[src/rtl/mips_pipe_pkg.sv]
// Shared pipeline-register types: exception encoding and the per-slot field layout.
package mips_pipe_pkg;
  localparam int EXC_W = 5;
  localparam logic [EXC_W-1:0] EXC_NONE = '0;

  typedef struct packed {
    logic             valid;
    logic [31:0]      ir;
    logic [31:0]      pc;
    logic [31:0]      pc4;
    logic [EXC_W-1:0] exc;
    logic             bd;
  } slot_t;
endpackage

[src/rtl/pipe_reg_if.sv]
// Pipeline-register bus: control, input payload, output payload and stall count.
interface pipe_reg_if #(parameter int CNT_W = 16);
  import mips_pipe_pkg::*;

  logic             stop;
  logic             flush;
  logic             in_valid;
  logic [31:0]      in_ir;
  logic [31:0]      in_pc;
  logic [31:0]      in_pc4;
  logic [EXC_W-1:0] in_exc;
  logic             in_bd;
  logic             out_valid;
  logic [31:0]      out_ir;
  logic [31:0]      out_pc;
  logic [31:0]      out_pc4;
  logic [EXC_W-1:0] out_exc;
  logic             out_bd;
  logic [CNT_W-1:0] stall_cnt;

  modport master (
    output stop, flush, in_valid, in_ir, in_pc, in_pc4, in_exc, in_bd,
    input  out_valid, out_ir, out_pc, out_pc4, out_exc, out_bd, stall_cnt
  );
  modport slave (
    input  stop, flush, in_valid, in_ir, in_pc, in_pc4, in_exc, in_bd,
    output out_valid, out_ir, out_pc, out_pc4, out_exc, out_bd, stall_cnt
  );
endinterface

[src/rtl/pipe_reg_slot.sv]
// One pipeline slot: reset > flush > stop > load.
module pipe_reg_slot
  import mips_pipe_pkg::*;
#(
  parameter logic [31:0] NOP_IR        = 32'h0000_0000,
  parameter logic [31:0] RESET_PC      = 32'h0000_0000,
  parameter bit          FLUSH_KEEP_PC = 1'b0
) (
  input  logic  clk,
  input  logic  reset,
  input  logic  stop,
  input  logic  flush,
  input  slot_t d,
  output slot_t q
);
  always_ff @(posedge clk) begin
    if (reset) begin
      q <= '{valid: 1'b0, ir: NOP_IR, pc: RESET_PC, pc4: RESET_PC, exc: EXC_NONE, bd: 1'b0};
    end else if (flush) begin
      q.valid <= 1'b0;
      q.ir    <= NOP_IR;
      q.exc   <= EXC_NONE;
      // Keeping pc/pc4/bd lets the exception handler still see where the bubble came from.
      if (!FLUSH_KEEP_PC) begin
        q.pc  <= RESET_PC;
        q.pc4 <= RESET_PC;
        q.bd  <= 1'b0;
      end
    end else if (!stop) begin
      q <= d;
    end
  end
endmodule

[src/rtl/pipe_reg.sv]
// Chained pipeline register of DEPTH slots with a saturating stall-cycle counter.
module pipe_reg
  import mips_pipe_pkg::*;
#(
  parameter int          DEPTH         = 1,
  parameter logic [31:0] NOP_IR        = 32'h0000_0000,
  parameter logic [31:0] RESET_PC      = 32'h0000_0000,
  parameter bit          FLUSH_KEEP_PC = 1'b0,
  parameter int          CNT_W         = 16
) (
  input  logic       clk,
  input  logic       reset,
  pipe_reg_if.slave  bus
);
  if (DEPTH < 1 || DEPTH > 4) begin : g_bad_depth
    $error("pipe_reg: DEPTH must be in 1..4");
  end

  slot_t             d0;
  slot_t [DEPTH:0]   chain;
  logic  [CNT_W-1:0] cnt;

  // An invalid input becomes a bubble but still carries its pc/pc4.
  always_comb begin
    d0 = '{valid: 1'b1, ir: bus.in_ir, pc: bus.in_pc, pc4: bus.in_pc4,
           exc: bus.in_exc, bd: bus.in_bd};
    if (!bus.in_valid) begin
      d0.valid = 1'b0;
      d0.ir    = NOP_IR;
      d0.exc   = EXC_NONE;
      d0.bd    = 1'b0;
    end
  end

  assign chain[0] = d0;

  for (genvar k = 0; k < DEPTH; k++) begin : g_slot
    pipe_reg_slot #(
      .NOP_IR       (NOP_IR),
      .RESET_PC     (RESET_PC),
      .FLUSH_KEEP_PC(FLUSH_KEEP_PC)
    ) u_slot (
      .clk  (clk),
      .reset(reset),
      .stop (bus.stop),
      .flush(bus.flush),
      .d    (chain[k]),
      .q    (chain[k+1])
    );
  end

  always_ff @(posedge clk) begin
    if (reset)
      cnt <= '0;
    else if (bus.stop && !bus.flush && cnt != '1)
      cnt <= cnt + CNT_W'(1);
  end

  assign bus.out_valid = chain[DEPTH].valid;
  assign bus.out_ir    = chain[DEPTH].ir;
  assign bus.out_pc    = chain[DEPTH].pc;
  assign bus.out_pc4   = chain[DEPTH].pc4;
  assign bus.out_exc   = chain[DEPTH].exc;
  assign bus.out_bd    = chain[DEPTH].bd;
  assign bus.stall_cnt = cnt;
endmodule

[src/flat_wrapper.sv]
// flat-port wrapper written by rule: the top's interface ports become plain ports
module pipe_reg_flat import mips_pipe_pkg::*;
#(
  parameter int          DEPTH         = 1,
  parameter logic [31:0] NOP_IR        = 32'h0000_0000,
  parameter logic [31:0] RESET_PC      = 32'h0000_0000,
  parameter bit          FLUSH_KEEP_PC = 1'b0,
  parameter int          CNT_W         = 16
)
  (clk, reset, bus_stop, bus_flush, bus_in_valid, bus_in_ir, bus_in_pc, bus_in_pc4, bus_in_exc, bus_in_bd, bus_out_valid, bus_out_ir, bus_out_pc, bus_out_pc4, bus_out_exc, bus_out_bd, bus_stall_cnt);
  pipe_reg_if #(.CNT_W(CNT_W)) bus_i ();
  input  logic clk;
  input  logic reset;
  input wire logic [$bits(bus_i.stop)-1:0] bus_stop;
  input wire logic [$bits(bus_i.flush)-1:0] bus_flush;
  input wire logic [$bits(bus_i.in_valid)-1:0] bus_in_valid;
  input wire logic [$bits(bus_i.in_ir)-1:0] bus_in_ir;
  input wire logic [$bits(bus_i.in_pc)-1:0] bus_in_pc;
  input wire logic [$bits(bus_i.in_pc4)-1:0] bus_in_pc4;
  input wire logic [$bits(bus_i.in_exc)-1:0] bus_in_exc;
  input wire logic [$bits(bus_i.in_bd)-1:0] bus_in_bd;
  output wire logic [$bits(bus_i.out_valid)-1:0] bus_out_valid;
  output wire logic [$bits(bus_i.out_ir)-1:0] bus_out_ir;
  output wire logic [$bits(bus_i.out_pc)-1:0] bus_out_pc;
  output wire logic [$bits(bus_i.out_pc4)-1:0] bus_out_pc4;
  output wire logic [$bits(bus_i.out_exc)-1:0] bus_out_exc;
  output wire logic [$bits(bus_i.out_bd)-1:0] bus_out_bd;
  output wire logic [$bits(bus_i.stall_cnt)-1:0] bus_stall_cnt;
  assign bus_i.stop = bus_stop;
  assign bus_i.flush = bus_flush;
  assign bus_i.in_valid = bus_in_valid;
  assign bus_i.in_ir = bus_in_ir;
  assign bus_i.in_pc = bus_in_pc;
  assign bus_i.in_pc4 = bus_in_pc4;
  assign bus_i.in_exc = bus_in_exc;
  assign bus_i.in_bd = bus_in_bd;
  assign bus_out_valid = bus_i.out_valid;
  assign bus_out_ir = bus_i.out_ir;
  assign bus_out_pc = bus_i.out_pc;
  assign bus_out_pc4 = bus_i.out_pc4;
  assign bus_out_exc = bus_i.out_exc;
  assign bus_out_bd = bus_i.out_bd;
  assign bus_stall_cnt = bus_i.stall_cnt;
  pipe_reg #(.DEPTH(DEPTH), .NOP_IR(NOP_IR), .RESET_PC(RESET_PC), .FLUSH_KEEP_PC(FLUSH_KEEP_PC), .CNT_W(CNT_W)) u_core (.clk(clk), .reset(reset), .bus(bus_i));
endmodule
[config.mk]
export PLATFORM = ihp-sg13g2
export DESIGN_NAME = pipe_reg_flat
export DESIGN_NICKNAME = d
export VERILOG_FILES = /design/src/rtl/mips_pipe_pkg.sv /design/src/rtl/pipe_reg_if.sv /design/src/rtl/pipe_reg_slot.sv /design/src/rtl/pipe_reg.sv /design/src/flat_wrapper.sv
export SDC_FILE = /design/constraint.sdc
export NUM_CORES = 1
export LEC_CHECK = 0
export BUFFER_PORTS_ARGS = -buffer_cell sg13g2_buf_2
export CAP_MARGIN = 0
export CORE_MARGIN = 22
export CORE_UTILIZATION = 28
export DETAILED_ROUTE_END_ITERATION = 8
export GPL_ROUTABILITY_DRIVEN = 0
export GPL_TIMING_DRIVEN = 0
export PLACE_DENSITY_LB_ADDON = 0.3
export SETUP_SLACK_MARGIN = 0.2
export SYNTH_ARGS = -nofsm -noshare
export SYNTH_HDL_FRONTEND = slang
export SYNTH_HIERARCHICAL = 1
export SYNTH_SLANG_ARGS = --single-unit
[constraint.sdc]
create_clock -name clk -period 1.4 [get_ports clk]
set_input_delay 0.28 -clock clk [delete_from_list [all_inputs] [get_ports clk]]
set_output_delay 0.28 -clock clk [all_outputs]
set_load 0.005 [all_outputs]
==> metrics.md, run 1 <==
| Metric | Value |
|---|---|
| Minimum setup slack in the final design | 249 ps |
| CTS sink cnt | 119 |
| RSZ-0062 raised after global routing | yes |
| Warning count from the yosys run | 5 |
| Largest vdd supply drop | 14,600 µV |
| Yosys reg bits | 119 |
| Count of TritonRoute iterations in the first routing pass | 4 |
| Count of endpoints failing setup in the final report | 0 |
| Tap cells | 0 |
| Final Hold Violating Endpoints | 0 |
| Clock transition time at the flip-flop clock pins of the worst setup and hold paths | 20 ps |
| Area occupied by registers | 5840 µm² |
| Residual overflow from global routing | 0 |
| Power Dens Cells | 647 nW/µm² |
| Clk Tree Root Cell | buf_8 |
| Area Overhead vs Synth | 44.9% |
| Global Route Metal2 Usage | 0.156 |
| Maximum Capacitance Violations | 0 |
| Maximum number of pins on one net before global-route repair | 17 |
| Cell taking the most area after synthesis | dfrbpq_1 |
| Area share of the largest cell type after synthesis | 0.541 |
| ANT cells | 0 |
| Worst Max-Slew Pin Slew | 286 ps |
| Sort of element at the start of the critical path | flip-flop |
| Total power | 10.1 mW |
| Headroom to the max-slew limit | 0.886 |
| Metal3 global-route usage | 0.114 |
| Cell count after synthesis | 595 |
| Worst-path maximum fanout | 8 |
| Wire length of the first global-routing pass | 42.3 mm |
| Crit path DAT | 1400 ps |
| Post-route clock skew | 2.82 ps |
| Detailed-route wire length per cell | 27.8 µm |
| Inserted Clock Buffers | 49 |
| Area of the die | 57,700 µm² |
| GRT Resource Usage Total | 0.0666 |
| Share of post-route cells with drive strength above 1 | 0.376 |
| Drt first-iter violations | 183 |
| Layout Nets | 1,140 |
| Number of hold buffers added after cts | 0 |
| Width of the die | 240 µm |
| Proportion of synthesized chip area in sequential cells | 0.541 |
| Clock latency at the later pin of the worst-skew pair | 370 ps |
| Worst Setup Path Type | flip-flop to flip-flop |
| Final-layout setup total negative slack | 0 ps |
| Run status | complete, but fails checks |
| Footprint of the multi-input gates | 4160 µm² |
| Metal4 usage | 0.000983 |
| Required time of the critical path | 1650 ps |
| Effective utilization at floorplan | 0.285 |
| Clock tree from TritonCTS | built |
| H-Tree Level Count | 5 |
| Worst slack after detailed placement | -529 ps |
| Ports | 226 |
| Leakage | 1490 nW |
| Average size of a mapped cell | 18.1 µm² |
| Max-slew violation total from the final report | 0 |
| Count of unresolved DRC violations after routing | 0 |
| Synth top area cells | dfrbpq_1, a21oi_2, nand2b_1 |
| Floorplan core area | 37,800 µm² |
| Vertical extent of the die | 240 µm |
| Average vias per placed instance | 4.89 |
| Row count | 51 |
| Classification of the worst-slack hold path | primary input to flip-flop |
| Vias in the first global route | 5,610 |
| Number of vias in the routed layout | 5,087 |
| Critical Path Sink Type | flip-flop |
| Number of unique standard cell types used by synthesis | 26 |
| Summed instance area of the synthesized netlist | 10,800 µm² |
| Total wire length | 29.0 mm |
| Pins over their fanout limit | 1 |
| Most used routing layer in global routing | Metal2 |
| ANT nets after route | 0 |
| Final HPWL DP | 23.2 mm |
| Violated checks | fanout limit |
| Timing-limited maximum frequency | 869 MHz |
| Initial antenna violation count | 0 |
| Port-buffer cells | 225 |
| Longest Clk Path Bufs | 3 |
| Fillers | 2,354 |
| Fin crit share | 0.822 |
| Clock period minus worst slack | 1150 ps |
-- final timing paths --
kind,depth (start not counted),slack (ps),end,start
max,6,250,u_core/bus.stall_cnt[4],u_core/bus.stall_cnt[0]
min,3,90,u_core/g_slot[0].u_slot/q[37],bus_in_pc4[31]
max reg2reg,6,250,u_core/bus.stall_cnt[4],u_core/bus.stall_cnt[0]
min reg2reg,2,290,u_core/g_slot[0].u_slot/q[99],u_core/g_slot[0].u_slot/q[99]
-- kinds of logic after synthesis --
logic type      after synthesis  synth area share
mux                          10            0.0168
flops                       119             0.541
other cells                   2           0.00135
simple gates                302             0.238
compound gates              110             0.129
buf+inv                      52            0.0741
-- through the flow --
stage          std cells  cell area, µm²  hold slack [ps]   util
2_1_floorplan        712           11600              277      -
3_3_place_gp         937           13700              283  0.362
3_5_place_dp         978           14000              288  0.370
4_1_cts             1040           15600             58.3  0.412
5_1_grt             1040           15600             58.8  0.413
6_report            1040           15600             90.6  0.413
-- worst max-delay path: stages, from the launching register on --
cell and delay (ps):
dfrbpq_1 240, nand4_1 120, buf_2 140, buf_2 100, buf_2 120, nor3_1 130, mux2_1 180
-- registers in the layout, indices dropped and copies added, names as in the netlist --
register and count:
u_core/g_slot.u_slot/q 103, u_core/bus.stall_cnt 16
-- metal layers --
metal,vias up,wire length (µm)
Metal2,2260,14900
Metal3,28,13800
Metal4,0,220
Metal1,2799,-
Metal5,-,0
-- layout make-up --
cell class	instances	area share
sequential	119	0.374
inverter	7	0.00244
clock inverter	9	0.00314
multi-input combinational	422	0.267
clock buffer	49	0.0964
timing repair buffer	270	0.153
buffer	45	0.0492
tie	119	0.0553
-- cell usage in the layout (no fill, tap or decap), types with 18 or more instances in the layout --
cell type	synthesis	final
buf_2	12	240
tiehi	2	119
dfrbpq_1	119	116
nand2_1	108	108
nand2b_1	103	103
a21oi_2	70	70
buf_1	14	53
and2_1	38	38
a21oi_1	38	38
buf_8	3	36
buf_16	8	24
nor2_1	18	18
-- repair_timing --
| action | 4_1_cts | 5_1_grt |
|---|---|---|
| endpoints found under the setup margin | 84 | 23 |
| resized for setup | 4 | 9 |
| setup buffers | 4 | 0 |
| pin swaps | 2 | 2 |
| endpoints found under the hold margin | 0 | 0 |
-- Yosys cell counts --
cell      count
nor2b_1       8
buf_4         8
buf_1        14
nor4_2        1
nor4_1        7
nor2_1       18
nand2b_1    103
a21oi_2      70
nand4_1       4
nor3_1        8
tiehi         2
and2_1       38
a21oi_1      38
or2_1         2
a221oi_1      1
buf_16        8
inv_1         7
nand2_1     108
nand3_1       2
or4_1         1
or3_2         2
mux2_1       10
buf_8         3
o21ai_1       1
dfrbpq_1    119
buf_2        12
-- where the power goes --
group	total [mW]	internal, mW	switching, mW
clock network	4.77	3.40	1.37
logic	0.597	0.302	0.294
registers	4.73	4.71	0.0260
No activity file was read; power rests on OpenSTA's default activity.
==> inputs of run 2 (changes only) <==
==> constraint.sdc (replaced) <==
create_clock -name clk -period 1.2 [get_ports clk]
set_input_delay 0.24 -clock clk [delete_from_list [all_inputs] [get_ports clk]]
set_output_delay 0.24 -clock clk [all_outputs]
set_load 0.005 [all_outputs]
==> metrics.md, run 2 (synthesis gave the netlist of run 1 again) <==
| Metric | Value |
|---|---|
| Net switching fraction of the power | 0.168 (+0.00117) |
| Vertical extent of the die | 240 µm (unchanged) |
| Tap cells | 0 (unchanged) |
| Topmost layer with routed signal wires | Metal4 |
| Util after Layout | 0.423 (+0.00976) |
| Longest Clk Path Bufs | 3 (unchanged) |
| Share of post-route cells with drive strength above 1 | 0.406 (+0.0304) |
| CTS sink cnt | 119 (unchanged) |
| Inserted Clock Buffers | 49 (unchanged) |
| Width of the die | 240 µm (unchanged) |
| Detailed-route wire length per cell | 27.5 µm (-1.2%) |
| Area of placed instances | 14,000 µm² (+0.56%) |
| Wire length on Metal4 | 188 µm (-15%) |
| Vias in the first global route | 5,670 (+1.1%) |
| Final-layout setup total negative slack | 0 ps (unchanged) |
| Final instance area | 16,000 µm² (+2.4%) |
| Leakage | 1470 nW (-0.96%) |
| Fin crit share | 0.925 (+0.103) |
| Area occupied by registers | 5860 µm² (+0.34%) |
| Power Dens Cells | 739 nW/µm² (+14%) |
| Row count | 51 (unchanged) |
| Fillers | 2,320 (-1.4%) |
| Drt first-iter violations | 136 (-26%) |
| Most common library cell in the layout ignoring fill and taps | buf_2 |
| Clk Tree Root Cell | buf_8 |
| Sort of element at the start of the critical path | flip-flop |
| Total power | 11.8 mW (+17%) |
| Count of TritonRoute iterations in the first routing pass | 4 (unchanged) |
| Inst Count DP | 978 (unchanged) |
| Crit path max-delay cell type | dfrbpq_2 |
| Leading cell types in the layout, fill and taps excluded | buf_2, tiehi, nand2_1, dfrbpq_1, nand2b_1 |
| Largest vdd supply drop | 11,600 µV (-21%) |
| Timing-limited maximum frequency | 901 MHz (+3.7%) |
| Number of vias in the routed layout | 5,140 (+1.0%) |
| Clock transition time at the flip-flop clock pins of the worst setup and hold paths | 20 ps (about the same) |
| Worst Setup Path Type | flip-flop to flip-flop |
| Initial antenna violation count | 0 (unchanged) |
| Max reg flops | 103 (unchanged) |
| Run status | complete, but fails checks |
| Worst Max-Slew Pin Slew | 239 ps (-47.1 ps) |
| Count of endpoints failing setup in the final report | 0 (unchanged) |
| Violated checks | fanout limit |
| Portion of total power attributed to the clock network | 0.473 (about the same) |
| Floorplan core area | 37,800 µm² (unchanged) |
| Count of unresolved DRC violations after routing | 0 (unchanged) |
| Worst-path maximum fanout | 6 (-2) |
| Area of the die | 57,700 µm² (unchanged) |
| Total wire length | 29.3 mm (+1.0%) |
| Minimum setup slack in the final design | 90.0 ps (-159 ps) |
| Maximum Capacitance Violations | 0 (unchanged) |
| Effective utilization at floorplan | 0.285 (unchanged) |
| P_int | 9.82 mW (+17%) |
| Ports | 226 (unchanged) |
| Switching Power | 1.99 mW (+18%) |
| Clock latency at the later pin of the worst-skew pair | 370 ps (about the same) |
| Fraction of power consumed by combinational cells | 0.060 (about the same) |
| Clock tree from TritonCTS | built |
| Cells along the critical path | nand4_1 -> buf_4 -> or2_1 -> buf_8 -> buf_1 -> nor4_2 -> mux2_1 |
| ANT cells | 0 (unchanged) |
| Residual overflow from global routing | 0 (unchanged) |
| Number of standard cells in the layout, taps in and fillers out | 1,063 (+2.2%) |
| Footprint of the multi-input gates | 4220 µm² (+1.4%) |
| Worst slack after detailed placement | -680 ps (-151 ps) |
| Port-buffer cells | 225 (unchanged) |
| Required time of the critical path | 1440 ps (-210 ps) |
| Largest Register | u_core/g_slot.u_slot/q |
| Metal3 routed wirelength | 13.8 mm (-0.43%) |
| Share of total power in sequential cells | 0.467 (-0.002) |
| Clock period minus worst slack | 1110 ps (-41.1 ps) |
| Pins over their fanout limit | 1 (unchanged) |
| ANT nets after route | 0 (unchanged) |
| RSZ-0062 raised after global routing | yes |
| Maximum number of pins on one net before global-route repair | 17 (unchanged) |
| Metal2 Wirelength | 15.3 mm (+2.6%) |
| Classification of the worst-slack hold path | primary input to flip-flop |
| GRT Resource Usage Total | 0.0667 (+0.000116) |
| Post-route clock skew | 12.2 ps (+9.39 ps) |
| Crit path DAT | 1350 ps (-50 ps) |
| Max-slew violation total from the final report | 0 (unchanged) |
| Critical Path Max Stage Delay | 190 ps (-50 ps) |
| Final HPWL DP | 22.9 mm (-1.1%) |
| Wire length of the first global-routing pass | 42.5 mm (+0.60%) |
| Headroom to the max-slew limit | 0.905 (+0.0188) |
| Area Overhead vs Synth | 48.4% |
| Critical Path Sink Type | flip-flop |
| Worst slack on hold paths | 47.5 ps (-43.1 ps) |
| Average vias per placed instance | 4.84 (-1.1%) |
| Layout Nets | 1,163 (+2.0%) |
| Final Hold Violating Endpoints | 0 (unchanged) |
| H-Tree Level Count | 5 (unchanged) |
run 2: changes by cell type in the layout (fill, tap and decap cells not counted), moves of 4 or more:
cell	previous run	this run
nor3_1	8	4
nor3_2	0	4
buf_8	36	41
buf_2	240	255
dfrbpq_1	116	105
dfrbpq_2	3	14
run 2: final cells by class:
type                    instances  area share
flip-flops and latches        119       0.366
clock inverters                 9     0.00307
inverters                       7     0.00239
plain buffers                  45      0.0499
tie cells                     119      0.0541
clock buffers                  49      0.0942
repair buffers                293       0.166
multi-input cells             422       0.264
run 2: what timing repair did:
action,4_1_cts,5_1_grt
resized for setup,32,17
setup buffers,20,7
pin swaps,8,7
endpoints found under the setup margin,103,41
hold buffers,0,0
run 2: worst paths after layout:
path,from,to,slack (ps),depth (start not counted)
max,u_core/bus.stall_cnt[5],u_core/bus.stall_cnt[12],90,7
min,bus_in_pc4[12],u_core/g_slot[0].u_slot/q[18],50,3
max reg2reg,u_core/bus.stall_cnt[5],u_core/bus.stall_cnt[12],90,7
min reg2reg,u_core/g_slot[0].u_slot/q[37],u_core/g_slot[0].u_slot/q[37],290,2
run 2: routing by layer:
| metal | up-vias | GRT usage |
|---|---|---|
| Metal5 | - | 0 |
| Metal4 | 0 | 0 |
| Metal3 | 21 | 0.114 |
| Metal2 | 2260 | 0.157 |
| Metal1 | 2859 | - |
run 2: power groups by stage:
| stage | logic [mW] | registers, mW | clock network (mW) |
|---|---|---|---|
| final | 0.703 | 5.52 | 5.59 |
| after detailed placement | 0.704 | 5.56 | 0 |
| after floorplan | 0.380 | 5.56 | 0 |
| after global placement | 0.660 | 5.56 | 0 |
| after global routing | 0.781 | 5.53 | 5.91 |
| after CTS | 0.707 | 5.52 | 5.70 |
run 2: worst max-delay path: cells and delay by family (launching register included):
| kind | cells | cell delay (ps) |
|---|---|---|
| mux | 1 | 190 |
| flops | 1 | 190 |
| buf+inv | 3 | 260 |
| simple gates | 3 | 350 |
